### src/rtl/mips_cpu_bus_pkg.sv
// mips_cpu_bus_pkg: shared types, byte-lane constants and alignment helper for the CPU bus controller
package mips_cpu_bus_pkg;
  typedef enum logic [1:0] {SZ_BYTE = 2'd0, SZ_HALF = 2'd1, SZ_WORD = 2'd2} mem_size_t;
  typedef enum logic [1:0] {IDLE, ISSUE, RDATA, RESP} mem_ctrl_state_t;
  localparam logic [3:0] BE_WORD    = 4'b1111;
  localparam logic [3:0] BE_LO_HALF = 4'b0011;
  localparam logic [3:0] BE_HI_HALF = 4'b1100;
  // an unused size encoding is treated as a word everywhere
  function automatic logic misaligned(input logic [1:0] a, input mem_size_t sz);
    return sz == SZ_BYTE ? 1'b0 : sz == SZ_HALF ? a[0] : a != 2'b00;
  endfunction
endpackage

### src/rtl/mips_cpu_bus_lane_align.sv
// mips_cpu_bus_lane_align: little-endian byteenable, store lane placement and load extraction/extension
module mips_cpu_bus_lane_align
  import mips_cpu_bus_pkg::*;
(
  input  logic [1:0]  a,
  input  mem_size_t   sz,
  input  logic        sext,
  input  logic [31:0] wdata_in,
  input  logic [31:0] readdata,
  output logic [3:0]  be,
  output logic [31:0] wdata_out,
  output logic [31:0] load_data
);
  logic [31:0] shifted;
  logic [7:0]  rbyte;
  logic [15:0] rhalf;
  always_comb begin
    shifted   = readdata >> {a, 3'b000};
    rbyte     = shifted[7:0];
    rhalf     = a[1] ? readdata[31:16] : readdata[15:0];
    be        = sz == SZ_BYTE ? 4'b0001 << a : sz == SZ_HALF ? (a[1] ? BE_HI_HALF : BE_LO_HALF) : BE_WORD;
    wdata_out = sz == SZ_BYTE ? {4{wdata_in[7:0]}} : sz == SZ_HALF ? {2{wdata_in[15:0]}} : wdata_in;
    load_data = sz == SZ_BYTE ? {{24{sext & rbyte[7]}}, rbyte}
              : sz == SZ_HALF ? {{16{sext & rhalf[15]}}, rhalf} : readdata;
  end
endmodule

### src/rtl/mips_cpu_bus_mem_ctrl.sv
// mips_cpu_bus_mem_ctrl: multi-port Avalon-MM master with lane alignment; one transaction at a time.
// Define MIPS_CPU_BUS_MEM_CTRL_RR_EN for round-robin arbitration (default: fixed priority, port 0 first).
module mips_cpu_bus_mem_ctrl
  import mips_cpu_bus_pkg::*;
#(
  parameter int NPORTS = 2
) (
  input  logic                   clk,
  input  logic                   reset,
  input  logic [NPORTS-1:0]      req,
  input  logic [NPORTS-1:0]      we,
  input  logic [NPORTS-1:0][31:0] addr,
  input  logic [NPORTS-1:0][31:0] wdata,
  input  logic [NPORTS-1:0][1:0] size,
  input  logic [NPORTS-1:0]      sext,
  output logic [NPORTS-1:0]      ack,
  output logic [31:0]            rdata,
  output logic                   err,
  output logic                   busy,
  output logic [31:0]            address,
  output logic                   write,
  output logic                   read,
  input  logic                   waitrequest,
  output logic [31:0]            writedata,
  output logic [3:0]             byteenable,
  input  logic [31:0]            readdata
);
  localparam int PW = NPORTS > 1 ? $clog2(NPORTS) : 1;
  mem_ctrl_state_t state_q, state_d;
  mem_size_t       size_q, size_d;
  logic [PW-1:0]   grant_q, grant_d, sel;
  logic            we_q, we_d, sext_q, sext_d, err_q, err_d, granting;
  logic [31:0]     addr_q, addr_d, wdata_q, wdata_d, rdata_q, rdata_d;
  logic [3:0]      be;
  logic [31:0]     wd_lane, load_data;
  assign granting = state_q == IDLE && |req;
`ifdef MIPS_CPU_BUS_MEM_CTRL_RR_EN
  logic [PW-1:0] last_q, last_d;
  // walk from farthest to nearest so the port right after the last grant wins
  always_comb begin
    sel = last_q;
    for (int i = NPORTS; i >= 1; i--)
      if (req[(int'(last_q) + i) % NPORTS]) sel = PW'((int'(last_q) + i) % NPORTS);
    last_d = granting ? sel : last_q;
  end
  always_ff @(posedge clk) last_q <= reset ? PW'(NPORTS - 1) : last_d;
`else
  always_comb begin
    sel = '0;
    for (int i = NPORTS - 1; i >= 0; i--)
      if (req[i]) sel = PW'(i);
  end
`endif
  mips_cpu_bus_lane_align u_align (
    .a        (addr_q[1:0]),
    .sz       (size_q),
    .sext     (sext_q),
    .wdata_in (wdata_q),
    .readdata (readdata),
    .be       (be),
    .wdata_out(wd_lane),
    .load_data(load_data)
  );
  always_comb begin
    state_d = state_q;
    grant_d = grant_q;
    we_d    = we_q;
    addr_d  = addr_q;
    wdata_d = wdata_q;
    size_d  = size_q;
    sext_d  = sext_q;
    err_d   = err_q;
    rdata_d = rdata_q;
    case (state_q)
      IDLE: if (granting) begin
        grant_d = sel;
        we_d    = we[sel];
        addr_d  = addr[sel];
        wdata_d = wdata[sel];
        size_d  = mem_size_t'(size[sel]);
        sext_d  = sext[sel];
        err_d   = misaligned(addr[sel][1:0], mem_size_t'(size[sel]));
        rdata_d = '0;
        state_d = err_d ? RESP : ISSUE;
      end
      ISSUE: state_d = waitrequest ? ISSUE : we_q ? RESP : RDATA;
      RDATA: begin
        rdata_d = load_data;
        state_d = RESP;
      end
      default: state_d = IDLE;
    endcase
  end
  always_ff @(posedge clk) begin
    if (reset) begin
      state_q <= IDLE;
      grant_q <= '0;
      we_q    <= 1'b0;
      addr_q  <= '0;
      wdata_q <= '0;
      size_q  <= SZ_BYTE;
      sext_q  <= 1'b0;
      err_q   <= 1'b0;
      rdata_q <= '0;
    end else begin
      state_q <= state_d;
      grant_q <= grant_d;
      we_q    <= we_d;
      addr_q  <= addr_d;
      wdata_q <= wdata_d;
      size_q  <= size_d;
      sext_q  <= sext_d;
      err_q   <= err_d;
      rdata_q <= rdata_d;
    end
  end
  assign busy       = state_q != IDLE;
  assign read       = state_q == ISSUE && !we_q;
  assign write      = state_q == ISSUE && we_q;
  assign address    = (read || write) ? {addr_q[31:2], 2'b00} : '0;
  assign byteenable = (read || write) ? be : '0;
  assign writedata  = write ? wd_lane : '0;
  assign ack        = state_q == RESP ? NPORTS'(1) << grant_q : '0;
  assign err        = state_q == RESP && err_q;
  assign rdata      = rdata_q;
endmodule
### config.mk
export PLATFORM = ihp-sg13g2
export DESIGN_NAME = mips_cpu_bus_mem_ctrl
export DESIGN_NICKNAME = d
export VERILOG_FILES = /design/src/rtl/mips_cpu_bus_pkg.sv /design/src/rtl/mips_cpu_bus_lane_align.sv /design/src/rtl/mips_cpu_bus_mem_ctrl.sv
export SDC_FILE = /design/constraint.sdc
export NUM_CORES = 1
export LEC_CHECK = 0
export ABC_AREA = 1
export BUFFER_PORTS_ARGS = -buffer_cell sg13g2_buf_2
export CORE_MARGIN = 25
export CORE_UTILIZATION = 51
export CTS_BUF_LIST = sg13g2_buf_8 sg13g2_buf_16
export DETAILED_ROUTE_END_ITERATION = 12
export MAX_ROUTING_LAYER = Metal4
export PLACE_DENSITY_LB_ADDON = 0.15
export SYNTH_ARGS = -nofsm -noshare
export SYNTH_HDL_FRONTEND = slang
export SYNTH_SLANG_ARGS = --single-unit
### constraint.sdc
create_clock -name clk -period 1.3 [get_ports clk]
set_input_delay 0.13 -clock clk [delete_from_list [all_inputs] [get_ports clk]]
set_output_delay 0.13 -clock clk [all_outputs]
set_load 0.1 [all_outputs]
### ihp-sg13g2_excerpts/config.mk
# From ihp-sg13g2/config.mk (excerpt)
# A value set with ?= is a default, which the design's own settings replace.
export DONT_USE_CELLS += \
sg13g2_lgcp_1 \
sg13g2_sighold \
sg13g2_slgcp_1 \
sg13g2_dfrbp_2
export IO_PLACER_V ?= Metal2
export IO_PLACER_H ?= Metal3
export MIN_ROUTING_LAYER    ?= Metal2
export MAX_ROUTING_LAYER    ?= Metal5
### ihp-sg13g2_excerpts/tech.lef
# From ihp-sg13g2/lef/sg13g2_tech.lef (excerpt)
LAYER Metal2
  TYPE ROUTING ;
  DIRECTION VERTICAL ;
  PITCH 0.48 ;
  WIDTH 0.20 ;
END Metal2
LAYER Metal3
  TYPE ROUTING ;
  DIRECTION HORIZONTAL ;
  PITCH 0.42 ;
  WIDTH 0.20 ;
END Metal3
LAYER Metal4
  TYPE ROUTING ;
  DIRECTION VERTICAL ;
  PITCH 0.48 ;
  WIDTH 0.20 ;
END Metal4
LAYER Metal5
  TYPE ROUTING ;
  DIRECTION HORIZONTAL ;
  PITCH 0.42 ;
  WIDTH 0.20 ;
END Metal5
# From ihp-sg13g2/lef/sg13g2_stdcell.lef (excerpt)
SITE CoreSite
  CLASS CORE ;
  SIZE 0.48 BY 3.78 ;
END CoreSite
### ihp-sg13g2_excerpts/setRC.tcl
# From ihp-sg13g2/setRC.tcl (excerpt)
# kohm/um and pF/um, for estimates until the routed wires are extracted.
set_layer_rc -layer Metal2 -resistance 2.53519E-03 -capacitance 1.69121E-04
set_layer_rc -layer Metal3 -resistance 1.54329E-03 -capacitance 1.82832E-04
set_layer_rc -layer Metal4 -resistance 6.31424E-04 -capacitance 1.66454E-04
set_layer_rc -layer Metal5 -resistance 6.84051E-04 -capacitance 8.57431E-05
set_wire_rc -signal -resistance 2.07259E-03 -capacitance 1.73072E-04
set_wire_rc -clock -resistance 2.48603E-03 -capacitance 1.44812E-04
### ihp-sg13g2_excerpts/cells.lib
/* Parts of the Liberty data used for synthesis and timing (excerpt, values as in the source).
   Cells: for some kinds of gate, the type with the most total area after synthesis of run 1. It
   also covers part of the worst setup path after synthesis of run 1. Some of that path's arcs have
   their delay table, in full. Further tables are examples, with their first few index points only.
   Other cells, attributes and tables are omitted. */
/* ihp-sg13g2/lib/sg13g2_stdcell_typ_1p20V_25C.lib */
library (sg13g2_stdcell_typ_1p20V_25C) {
  delay_model : table_lookup;
  capacitive_load_unit (1,pf);
  leakage_power_unit : "1pW";
  time_unit : "1ns";
  voltage_unit : "1V";
  nom_temperature : 25;
  nom_voltage : 1.2;
  operating_conditions (sg13g2_stdcell_typ_1p20V_25C) {
    process : 1;
    temperature : 25;
    voltage : 1.2;
  }
  power_lut_template (POWER_7x7ds1) {
    variable_1 : input_transition_time;
    variable_2 : total_output_net_capacitance;
  }
  lu_table_template (TIMING_DELAY_7x7ds1) {
    variable_1 : input_net_transition;
    variable_2 : total_output_net_capacitance;
  }
  power_lut_template (passive_POWER_7x1ds1) {
    variable_1 : input_transition_time;
  }
  cell (sg13g2_a21oi_1) {
    area : 9.072;
    cell_leakage_power : 114.477;
    pin (Y) {
      direction : "output";
      function : "!((A1*A2)+B1)";
      max_capacitance : 0.3;
      internal_power () {
        related_pin : "B1";
        rise_power (POWER_7x7ds1) {
          index_1 ("0.0186, 0.0966");
          index_2 ("0.001, 0.0234, 0.039");
          values ( \
            "0.00220478, 0.00264468, 0.0026041", \
            "0.00214634, 0.00240001, 0.00244723" \
          );
        }
      }
    }
    pin (A1) {
      direction : "input";
      capacitance : 0.00301392;
    }
    pin (A2) {
      direction : "input";
      capacitance : 0.00304949;
    }
    pin (B1) {
      direction : "input";
      capacitance : 0.00287829;
    }
  }
  cell (sg13g2_dfrbpq_1) {
    area : 48.9888;
    cell_leakage_power : 510.516;
    pin (Q) {
      direction : "output";
      function : "IQ";
      max_capacitance : 0.3;
    }
    pin (CLK) {
      direction : "input";
      capacitance : 0.00276968;
      internal_power () {
        rise_power (passive_POWER_7x1ds1) {
          index_1 ("0.0186, 0.0966");
          values ( \
            "0.0110468, 0.0106605" \
          );
        }
      }
    }
    pin (D) {
      direction : "input";
      capacitance : 0.00141962;
    }
    pin (RESET_B) {
      direction : "input";
      capacitance : 0.00508666;
    }
    ff (IQ,IQN) {
      clear : "RESET_B'";
      clocked_on : "CLK";
      next_state : "D";
    }
  }
  cell (sg13g2_inv_2) {
    area : 7.2576;
    pin (Y) {
      direction : "output";
      function : "!(A)";
      max_capacitance : 0.6;
      timing () {
        related_pin : "A";
        timing_sense : negative_unate;
        timing_type : combinational;
        cell_fall (TIMING_DELAY_7x7ds1) {
          index_1 ("0.0186, 0.0966, 0.174, 0.3294, 0.6408, 1.263, 2.5074");
          index_2 ("0.001, 0.0468, 0.078, 0.1296, 0.216, 0.36, 0.6");
          values ( \
            "0.0173028, 0.0716669, 0.106156, 0.163123, 0.258475, 0.417396, 0.68226", \
            "0.0342181, 0.117249, 0.15504, 0.213225, 0.308645, 0.46743, 0.732307", \
            "0.0429622, 0.15119, 0.195612, 0.259395, 0.357625, 0.516723, 0.781222", \
            "0.0539328, 0.201876, 0.259013, 0.336465, 0.4471, 0.613105, 0.878538", \
            "0.0687964, 0.27678, 0.354385, 0.456963, 0.594909, 0.787725, 1.07158", \
            "0.0883517, 0.380479, 0.491683, 0.632519, 0.819937, 1.06572, 1.40555", \
            "0.113438, 0.515765, 0.676644, 0.88139, 1.14059, 1.48104, 1.92428" \
          );
        }
      }
    }
    pin (A) {
      direction : "input";
      capacitance : 0.00567488;
    }
  }
  cell (sg13g2_nand2_1) {
    area : 7.2576;
    cell_leakage_power : 81.2456;
    pin (Y) {
      direction : "output";
      function : "!(A*B)";
      max_capacitance : 0.3;
    }
    pin (A) {
      direction : "input";
      capacitance : 0.00288593;
    }
    pin (B) {
      direction : "input";
      capacitance : 0.00297812;
    }
  }
  cell (sg13g2_nor2_1) {
    area : 7.2576;
    cell_leakage_power : 82.9235;
    pin (Y) {
      direction : "output";
      function : "!(A+B)";
      max_capacitance : 0.3;
      timing () {
        related_pin : "A";
        timing_sense : negative_unate;
        timing_type : combinational;
        cell_rise (TIMING_DELAY_7x7ds1) {
          index_1 ("0.0186, 0.0966, 0.174, 0.3294, 0.6408, 1.263, 2.5074");
          index_2 ("0.001, 0.0234, 0.039, 0.0648, 0.108, 0.18, 0.3");
          values ( \
            "0.0419479, 0.172917, 0.262696, 0.410879, 0.65908, 1.07259, 1.76256", \
            "0.0656106, 0.20404, 0.294121, 0.442904, 0.691418, 1.10509, 1.79543", \
            "0.078468, 0.231196, 0.322426, 0.471306, 0.720053, 1.13415, 1.82326", \
            "0.0942048, 0.278964, 0.376611, 0.528871, 0.778382, 1.19248, 1.88214", \
            "0.113173, 0.354733, 0.468592, 0.635964, 0.89528, 1.31255, 2.0027", \
            "0.138483, 0.462657, 0.607311, 0.806095, 1.09842, 1.54006, 2.23976", \
            "0.171975, 0.607649, 0.801928, 1.06065, 1.41535, 1.92632, 2.68189" \
          );
        }
      }
    }
    pin (A) {
      direction : "input";
      capacitance : 0.00304068;
    }
    pin (B) {
      direction : "input";
      capacitance : 0.00291906;
    }
  }
}
## Cells and area after synthesis of run 1, for the excerpt's cell types

Instances and area:

| library cell | count | area (um^2) |
|---|---|---|
| dfrbpq_1 | 104 | 5094.8 |
| a21oi_1 | 184 | 1669.2 |
| nand2_1 | 179 | 1299.1 |
| nor2_1 | 99 | 718.5 |
| inv_2 | 4 | 29.0 |
| other types (21) | 279 | 2663.5 |
| total | 849 | 11474.2 |

## Cell delays on the worst setup path before layout of run 1

No wires, ideal clock.

- Kind: flip-flop to output port
- Launch clock arrival: 0.0000 ns

Arcs:

| library cell | pins | transitions | input slew (ns) | fanout | load capacitance (pF) | cell delay (ns) |
|---|---|---|---|---|---|---|
| dfrbpq_1 | CLK -> Q | rise -> rise | 0.0000 | 1 | 0.0039 | 0.1557 |
| buf_4 | A -> X | rise -> rise | 0.0281 | 7 | 0.0260 | 0.0964 |
| inv_2 | A -> Y | rise -> fall | 0.0432 | 3 | 0.0111 | 0.0367 |
| nor2_1 | B -> Y | fall -> rise | 0.0272 | 3 | 0.0117 | 0.1017 |
| inv_2 | A -> Y | rise -> fall | 0.1146 | 6 | 0.0152 | 0.0638 |
| nor2_1 | B -> Y | fall -> rise | 0.0453 | 2 | 0.1029 | 0.6377 |
| inv_1 | A -> Y | rise -> fall | 0.8457 | 5 | 0.0168 | 0.2468 |
| buf_4 | A -> X | fall -> fall | 0.1980 | 10 | 0.0307 | 0.1518 |
| nor2_1 | A -> Y | fall -> rise | 0.0444 | 1 | 0.1000 | 0.6238 |

- Arrival: 2.1143 ns
- Data required time: 1.1700 ns
- Path slack: -0.9443 ns

==> results.txt, run 1 <==
- Sequential cells account for 45.8% of the total power.
* Gr usage total: 17.4%
- Source-to-sink clock delay at the later pin of the worst-skew pair: 0.30 ns
- Flip-flop and latch count after synthesis: 104
* Maximum clock path buffer count: 2
* Worst Reg2Reg Path Length in Cells: 9
- Entering global routing, the biggest net connects 17 pins.
- The checks that failed: fanout limit, setup timing.
* Tcrit/Tclk final: 105%
- Dividing the detail-routed via count by the number of cells gives 6.22.
- The run finished, with violations left.
* Final-stage net count: 1520
- The detailed router finished its first iteration with 962 violations.
- The tool flagged a number of max-cap violations equal to 0.
* Number of search-and-repair iterations in the first detailed-routing pass: 5
- After detailed placement, the design holds a cell count of 1278.
- By area, the combinational part of the netlist is dominated by compound AO/OA/AOI/OAI gates.
- Worst Path Max Fanout: 7
- The most critical setup path has its startpoint at size_q[1]$_SDFFE_PP0P_.
- IR analysis of the VDD net gives a maximum drop of 0.0108 V.
- Cell internal power was estimated by the tool at 0.00778 W.
* Number of pins exceeding their max-slew limit in the final report: 0
* Gr ovfl total: 0
* Worst Slack Setup Final: -0.0710 ns
* Worst setup endpoint: writedata[30]
* Cell area after technology mapping: 0.0115 mm^2
- The floorplan step set the die width to 200 um.
- Final setup violation count: 26
* Switching fraction of total power: 27.0%
- The clock net in this run drives a total of 104 sinks.
* Setup skew after layout: 0.00603 ns
- The startpoint identified for the worst register-to-register timing path is state_q[0]$_SDFFE_PP0P_.
* Total wirelength of the detailed-routed design: 44400 um
* Gate count after technology mapping: 849
* I/O pin total: 279
* Placer Congestion: 0.745
- For the worst setup path, the data arrival time is 1.24 ns.
- At the pin with the least slew margin, the transition time is 0.242 ns.
- Type of the worst setup path: reg -> out
- The number of max-fanout violations in the final report is 1.
- Net switching component of the power: 0.00288 W
- Summing the areas of all and, or, nand and nor instances in the mapped netlist gives 21.1% of the synthesized area.
- After detailed routing, the average wire length per cell comes to 32.8 um.
- The clock network accounts for 26.9% of the total power.
- Total of buffers placed on input and output ports: 276
- Number of CTS-inserted buffers: 17
- STA classifies the critical path endpoint as an output port.
- Initial Utilization: 52.1%
- Tap Cells: 0
- R2R Setup Slk: 0 ns
* Share of final-layout standard cells stronger than drive strength 1: 34.4%
* Mean area per synthesized cell: 13.5 um^2
* Nature of the critical path startpoint: flop
- After detailed routing, the number of remaining DRC violations is 0.
- Total power for the finished layout comes to 0.0107 W.
- The core region is 0.0220 mm^2.
- Sequential cells were found to cover 44.4% of the synthesized design area.
- For this run, the number of standard cells in the final layout without fillers is 1353.
- Final Hold Vio Count: 0
- The worst path in the final design needs a cycle of 1.37 ns, including I/O delays and setup.
- Data on the critical path is required at its endpoint by 1.17 ns.
* Via count of the first global-routing pass: 7344
- After floorplanning, the core was divided into 39 placement rows.
- Gate power share: 27.3%
* Fraction of the mapped netlist area in compound gates: 24.6%
- Antenna diode count: 0
- Sum of negative setup slack: -0.629 ns
- CTS placed an instance of sg13g2_buf_8 at the clock tree root.
* Area grow syn2layout: 69.8%
- Fmax achieved: 0.729 GHz
* DP Wirelength: 30900 um
* Count of warnings emitted by yosys: 1
- The tightest min-delay check is of the in -> reg type.
* CTS H-tree depth: 4
- The worst register-to-register path ends at addr_q[19]$_SDFFE_PP0P_.
- RSZ-0062 raised after global routing: yes
- For this run, the leading register cell type out of synthesis is sg13g2_dfrbpq_1.
* Clock transition at the register clock pins on the worst setup and hold paths after CTS: 0.03 ns
- Initial antenna violation count: 0
- Multiplexer area fraction after synthesis: 0.316%
* Total number of vias: 8410
* Power per Cell Area: 547 mW/mm^2
* Clock tree from TritonCTS: done
* Leakage dissipation: 405 nW
- Post-Place Setup Slack: 0.0572 ns
- Once detail routing completed, the nets flagged for antenna violations numbered 0.
* Wire length of the first global-routing pass: 55600 um
- Die boundary height: 200 um
* Relative max-transition margin: 90.3%
* Die outline area: 0.0400 mm^2
* Share of the synthesized netlist area taken by xor and xnor gates: 0%
- Count of unique library cells instantiated by Yosys: 26
* Worst hold margin: 0.0198 ns
[power by group through the flow]
stage | clock network, W | registers [W] | logic, W
2_1_floorplan | 0 | 0.00499 | 0.00136
3_3_place_gp | 0 | 0.00488 | 0.00233
3_5_place_dp | 0 | 0.00489 | 0.00238
4_1_cts | 0.00286 | 0.00486 | 0.00250
5_1_grt | 0.00302 | 0.00490 | 0.00306
6_report | 0.00287 | 0.00488 | 0.00291
[layer usage]
layer / GRT usage (%) / vias to the layer above / wire length [um]
Metal1: - / 3822 / -
Metal2: 33.2 / 3952 / 21900
Metal3: 18.0 / 636 / 17600
Metal4: 0.930 / 0 / 4910
Metal5: - / - / 0
[through the flow]
| stage | area (um^2) | util [%] |
|---|---|---|
| finish | 19500 | 88.5 |
| detailed placement | 17400 | 78.9 |
| global route | 19500 | 88.5 |
| global placement | 17400 | 78.9 |
| CTS | 18600 | 84.4 |
| floorplan | 12500 | - |
[worst max-delay path, cell delays in order, from the launching register on]
cell and delay [ns]:
sg13g2_dfrbpq_2 0.21, sg13g2_nor2_2 0.10, sg13g2_inv_4 0.06, sg13g2_buf_16 0.08, sg13g2_buf_16 0.07, sg13g2_nor2_2 0.08
sg13g2_a221oi_1 0.08, sg13g2_nor2_2 0.14, sg13g2_buf_16 0.12
[flip-flops by register name, indices dropped and copies added, names as in the netlist]
name and flops:
wdata_q 32, err_q 1, size_q 2, addr_q 32, we_q 1, grant_q 1, rdata 32, state_q 2
sext_q 1
[cell usage after synthesis (2+ instances only)]
cell type	n	share of area, %
sg13g2_a21oi_1	184	15
sg13g2_nand2_1	179	11
sg13g2_dfrbpq_1	104	44
sg13g2_nor2_1	99	6.3
sg13g2_inv_1	62	2.9
sg13g2_o21ai_1	49	3.9
sg13g2_a221oi_1	48	6.1
sg13g2_buf_1	38	2.4
sg13g2_buf_2	21	1.7
sg13g2_buf_4	12	1.5
sg13g2_nand2_2	12	1.1
sg13g2_nor2b_1	7	0.55
sg13g2_nor3_1	6	0.47
sg13g2_and2_1	5	0.40
sg13g2_inv_2	4	0.25
sg13g2_buf_8	3	0.62
sg13g2_nor2_2	3	0.28
sg13g2_and3_1	2	0.22
sg13g2_mux2_1	2	0.32
sg13g2_nand2b_1	2	0.16
sg13g2_nand3_1	2	0.16
[layout by cell type, fill, tap and decap left out, drive strengths merged]
cell type / instances
buf: 448
nand2: 191
a21oi: 184
tiehi: 104
dfrbpq: 104
nor2: 102
inv: 75
o21ai: 49
a221oi: 48
dlygate4sd3: 18
nor2b: 7
nor3: 6
and2: 5
and3: 2
nand3: 2
mux2: 2
nand2b: 2
tielo: 2
nand3b: 1
a22oi: 1
[what timing repair did]
action	in CTS	in global routing
hold endpoints to repair	8	10
pin swaps	15	28
endpoints found under the setup margin	66	111
hold buffers	8	10
resized for setup	51	79
setup buffers	7	25
[cell type report]
class / instances / area [um^2]
clock buffer: 17 / 749
clock inverter: 8 / 43.5
fill: 638 / 2530
inverter: 67 / 401
multi-input combinational: 602 / 5570
sequential: 104 / 5110
tie: 106 / 769
timing repair buffer: 449 / 6840
[worst min path at each step]
stage | start | endpoint | slack [ns] | depth (start not counted)
after floorplan | wdata[42] | wdata_q[10]$_SDFFE_PP0P_ | 0.24 | 2
after global placement | rdata[0]$_SDFFE_PP0P_ | rdata[0]$_SDFFE_PP0P_ | 0.29 | 2
after detailed placement | rdata[19]$_SDFFE_PP0P_ | rdata[19]$_SDFFE_PP0P_ | 0.29 | 2
after CTS | wdata[57] | wdata_q[25]$_SDFFE_PP0P_ | 0.0005 | 3
after global routing | addr[56] | addr_q[24]$_SDFFE_PP0P_ | -0.001 | 3
final | addr[39] | addr_q[7]$_SDFFE_PP0P_ | 0.02 | 3
[cells by family (layout without fill, tap and decap cells)]
| group | count (synthesis) | in the layout |
|---|---|---|
| AOI/OAI and AO/OA | 282 | 282 |
| and+or+nand+nor | 318 | 318 |
| muxes | 2 | 2 |
| buffers and inverters | 141 | 541 |
| other | 2 | 106 |
| DFF | 104 | 104 |
Power figures use the tool's default switching activity.
==> run 2: changes to the inputs <==
--- a/config.mk
+++ b/config.mk
@@ -5,10 +5,10 @@
 export SDC_FILE = /design/constraint.sdc
 export NUM_CORES = 1
 export LEC_CHECK = 0
-export ABC_AREA = 1
+export ABC_AREA = 0
 export BUFFER_PORTS_ARGS = -buffer_cell sg13g2_buf_2
 export CORE_MARGIN = 25
-export CORE_UTILIZATION = 51
+export CORE_UTILIZATION = 52
 export CTS_BUF_LIST = sg13g2_buf_8 sg13g2_buf_16
 export DETAILED_ROUTE_END_ITERATION = 12
 export MAX_ROUTING_LAYER = Metal4
==> results.txt, run 2 <==
- Outcome: complete, but fails checks (unchanged)
* Violations in the final reports: fanout limit (was fanout limit, setup timing)
* Die outline area: 0.0420 mm^2 (was 0.0400 mm^2)
* Pins over their fanout limit: 1 (unchanged)
- Cell-by-cell trace of the critical path: buf_8 -> mux2_1 -> nand2_1 -> a21oi_2 -> buf_16 (was nor2_2 -> inv_4 -> buf_16 -> buf_16 -> nor2_2 -> a221oi_1 -> nor2_2 -> buf_16)
- Gate count after technology mapping: 821 (was 849)
- The depth of the worst register-to-register path is 5 (was 9).
- The warning count from the yosys run is 1 (unchanged).
* Drt initial violations: 466 (was 962)
* Clock tree from TritonCTS: done (unchanged)
* Number of pins exceeding their max-slew limit in the final report: 0 (unchanged)
- Source-to-sink clock delay at the later pin of the worst-skew pair: 0.30 ns (about the same)
* DP Wirelength: 30900 um (about the same)
* Post-Place Cells: 1244 (was 1278)
- Shortest clock period the worst path allows after layout: 1.28 ns (was 1.37 ns)
- The achievable frequency is 0.783 GHz (was 0.729 GHz).
* Tap Cells: 0 (unchanged)
* Post-layout total power: 0.0108 W (was 0.0107 W)
- The dominant cell type by area after synthesis is sg13g2_dfrbpq_1 (unchanged).
* Placer Congestion: 0.753 (was 0.745)
- Number of search-and-repair iterations in the first detailed-routing pass: 7 (was 5)
- Leading cell types by count after synthesis: 149 x sg13g2_nor2_1, 104 x sg13g2_dfrbpq_1, 87 x sg13g2_mux2_1, 78 x sg13g2_nor3_1, 67 x sg13g2_nand2_1 (was 184 x sg13g2_a21oi_1, 179 x sg13g2_nand2_1, 104 x sg13g2_dfrbpq_1, 99 x sg13g2_nor2_1, 62 x sg13g2_inv_1)
- The worst hold path depth is 3 (unchanged).
* Maximum clock path buffer count: 2 (unchanged)
- RSZ-0062 raised after global routing: yes (unchanged).
- Worst voltage drop across the vdd grid: 0.00809 V (was 0.0108 V)
- Fin cells: 1279 (was 1353)
- Setup skew after layout: 0.0102 ns (was 0.00603 ns)
* CP arrival: 1.15 ns (was 1.24 ns)
* Max-capacitance violation count: 0 (unchanged)
* Final-stage net count: 1446 (was 1520)
- The category of the worst setup path capture point was an output port (unchanged).
* Top flip-flop cell by instance count after synthesis: sg13g2_dfrbpq_1 (unchanged)
* Tcrit/Tclk final: 98.2% (was 105%)
- Gr ovfl total: 0 (unchanged)
- Die boundary height: 205 um (was 200 um)
* Die X: 205 um (was 200 um)
* Ranking of synthesized cells by area: sg13g2_dfrbpq_1 41%, sg13g2_mux2_1 13%, sg13g2_nor2_1 8.7% (was sg13g2_dfrbpq_1 44%, sg13g2_a21oi_1 15%, sg13g2_nand2_1 11%)
- The capturing point of the worst reg2reg path is rdata[11]$_SDFFE_PP0P_ (was addr_q[19]$_SDFFE_PP0P_).
- The power density over the cells was 557 mW/mm^2 (was 547 mW/mm^2).
- Share of the yosys chip area belonging to registers: 40.8% (was 44.4%)
* Average wire length per cell after detail routing: 29.6 um (was 32.8 um)
- CTS H-tree depth: 4 (unchanged)
- The global-route total usage across every layer came to 16.0% (was 17.4%).
- Leading cell type by number of instances after synthesis: sg13g2_nor2_1 (was sg13g2_a21oi_1)
- The worst min-delay path class was in -> reg (unchanged).
- The count of endpoints failing setup in the final report was 0 (was 26).
- The number of clock sinks seen by CTS is 104 (unchanged).
* Via count of the first global-routing pass: 7348 (was 7344)
* Post-Place Setup Slack: 0.0751 ns (was 0.0572 ns)
* Sum of negative setup slack: 0 ns (was -0.629 ns)
- The maximum fanout along the worst path came to 8 (was 7).
- The worst hold margin is 0.0551 ns (was 0.0198 ns).
- Flip-flop and latch count after synthesis: 104 (unchanged)
- The worst hold path startpoint is req[1] (was addr[39]).
- The largest net degree at the start of global routing was 17 (unchanged).
* Cell family contributing the most delay on the critical path: flip-flops (was buffers and inverters)
- Area share of the leading cell type in the synthesized netlist: 40.8% (was 44.4%)
* DRC errors left: 0 (unchanged)
* Transition time of the tightest slew-check pin: 0.381 ns (was 0.242 ns)
- The highest cell delay on the worst timing path is 0.23 ns (was 0.21 ns).
- The category of the critical setup timing path was reg -> out (unchanged).
- Remaining number of nets flagged by the antenna check after routing: 0 (unchanged)
- The routed via count was 7256 (was 8410).
- Number of CTS-inserted buffers: 17 (unchanged)
* Final Hold Vio Count: 0 (unchanged)
- Terminating pin of the worst hold path: grant_q$_SDFFE_PP0P_ (was addr_q[7]$_SDFFE_PP0P_)
- The leakage power of the design is 463 nW (was 405 nW).
- Clock transition at the register clock pins on the worst setup and hold paths after CTS: 0.03 ns (about the same)
* Relative max-transition margin: 84.8% (was 90.3%)
- The number of library cell types mapped by synthesis came to 30 (was 26).
- The number of diodes came to 0 (unchanged).
* Wire length of the first global-routing pass: 54800 um (was 55600 um)
* Number of standard-cell rows in the floorplan: 40 (was 39)
- Avg Vias per Cell: 5.67 (was 6.22)
- Req. time, crit path: 1.17 ns (about the same)
- The worst path setup slack after routing came to 0.0236 ns (was -0.0710 ns).
- The cell with the biggest individual delay on the critical path is sg13g2_dfrbpq_2 (unchanged).
* R2R Setup Slk: 0.07 ns (was 0 ns)
- Buf/Inv on CP: 2 (was 4)
* Initial antenna violation count: 0 (unchanged)
* Area grow syn2layout: 54.8% (was 69.8%)
- The cell area after synthesis came to 0.0125 mm^2 (was 0.0115 mm^2).
- Startpoint of the lowest-slack register-to-register path: size_q[1]$_SDFFE_PP0P_ (was state_q[0]$_SDFFE_PP0P_)
- The fraction of final layout cells with drive strength greater than 1 was 32.4% (was 34.4%).
- The mean cell area of the mapped netlist was 15.2 um^2 (was 13.5 um^2).
- Most frequent cells in the layout: 237 x sg13g2_buf_2, 141 x sg13g2_nor2_1, 104 x sg13g2_tiehi, 98 x sg13g2_dfrbpq_1, 87 x sg13g2_mux2_1 (was 232 x sg13g2_buf_2, 179 x sg13g2_a21oi_1, 179 x sg13g2_nand2_1, 104 x sg13g2_tiehi, 98 x sg13g2_dfrbpq_1)
- Commonest non-fill, non-tap cell in the layout: sg13g2_buf_2 (unchanged)
* Standard cell core area: 0.0234 mm^2 (was 0.0220 mm^2)
- The root buffer cell is sg13g2_buf_8 (unchanged).
- The startpoint type of the worst setup path was a flop (unchanged).
- The number of I/O pins is 279 (unchanged).
- Initial Utilization: 53.5% (was 52.1%)
- Total wirelength of the detailed-routed design: 37900 um (was 44400 um)
* Total of buffers placed on input and output ports: 276 (unchanged)
## run 2: cell count changes after synthesis, moves of 17 or more
cell | previous run | this run
sg13g2_nor2_1 | 99 | 149
sg13g2_a22oi_1 | 1 | 32
sg13g2_a221oi_1 | 48 | 31
sg13g2_mux2_1 | 2 | 87
sg13g2_buf_1 | 38 | 19
sg13g2_nand2_1 | 179 | 67
sg13g2_inv_1 | 62 | 24
sg13g2_and2_1 | 5 | 57
sg13g2_o21ai_1 | 49 | 23
sg13g2_a21oi_1 | 184 | 37
sg13g2_nor3_1 | 6 | 78
## run 2: what timing repair did
action	in CTS	in global routing
gates resized for setup	72	41
endpoints found under the setup margin	68	85
pin swaps	2	10
setup buffers	2	8
hold buffers	0	0
## run 2: through the flow
step / util [%] / cell area (um^2)
after floorplan: - / 13300
after global placement: 77.0 / 18000
after detailed placement: 77.0 / 18000
after CTS: 81.5 / 19000
after global routing: 82.8 / 19300
final: 82.8 / 19300
## run 2: logic make-up (layout without fill, tap and decap cells)
family	count (synthesis)	in the layout	synth area share, %
compound gates	134	134	11.9
buf+inv	105	459	9.06
flops	104	104	40.8
mux	88	88	12.9
other cells	2	106	0.116
simple gates	388	388	25.2
## run 2: layer usage
layer   wire length [um]  track usage [%]
Metal2             20500             29.8
Metal5                 0                -
Metal4              1240           0.0735
Metal3             16200             17.8
## run 2: worst min-delay path, cell delays in order
cell and delay [ns]:
sg13g2_buf_2 0.07, sg13g2_a21oi_1 0.08, sg13g2_nor2b_1 0.03
## run 2: worst max path at each step
stage | from | end | cells past startpoint
after floorplan | state_q[0]$_SDFFE_PP0P_ | writedata[29] | 6
after global placement | state_q[0]$_SDFFE_PP0P_ | writedata[14] | 6
after detailed placement | state_q[0]$_SDFFE_PP0P_ | address[5] | 6
after CTS | size_q[1]$_SDFFE_PP0P_ | writedata[23] | 6
after global routing | state_q[0]$_SDFFE_PP0P_ | write | 7
final | size_q[0]$_SDFFE_PP0P_ | writedata[24] | 5
## run 2: area by class of cell
cell class	count	area [um^2]
clock buffer	17	749
timing repair buffer	408	6060
sequential	104	5110
multi-input combinational	610	6450
fill	887	4030
tie	106	769
inverter	26	163
clock inverter	8	43.5
## run 2: power breakdown
part           total, W  internal (W)  switching, W
sequential      0.00500       0.00480      0.000193
clock           0.00282       0.00186      0.000964
combinational   0.00296       0.00127       0.00170
total            0.0108       0.00793       0.00285
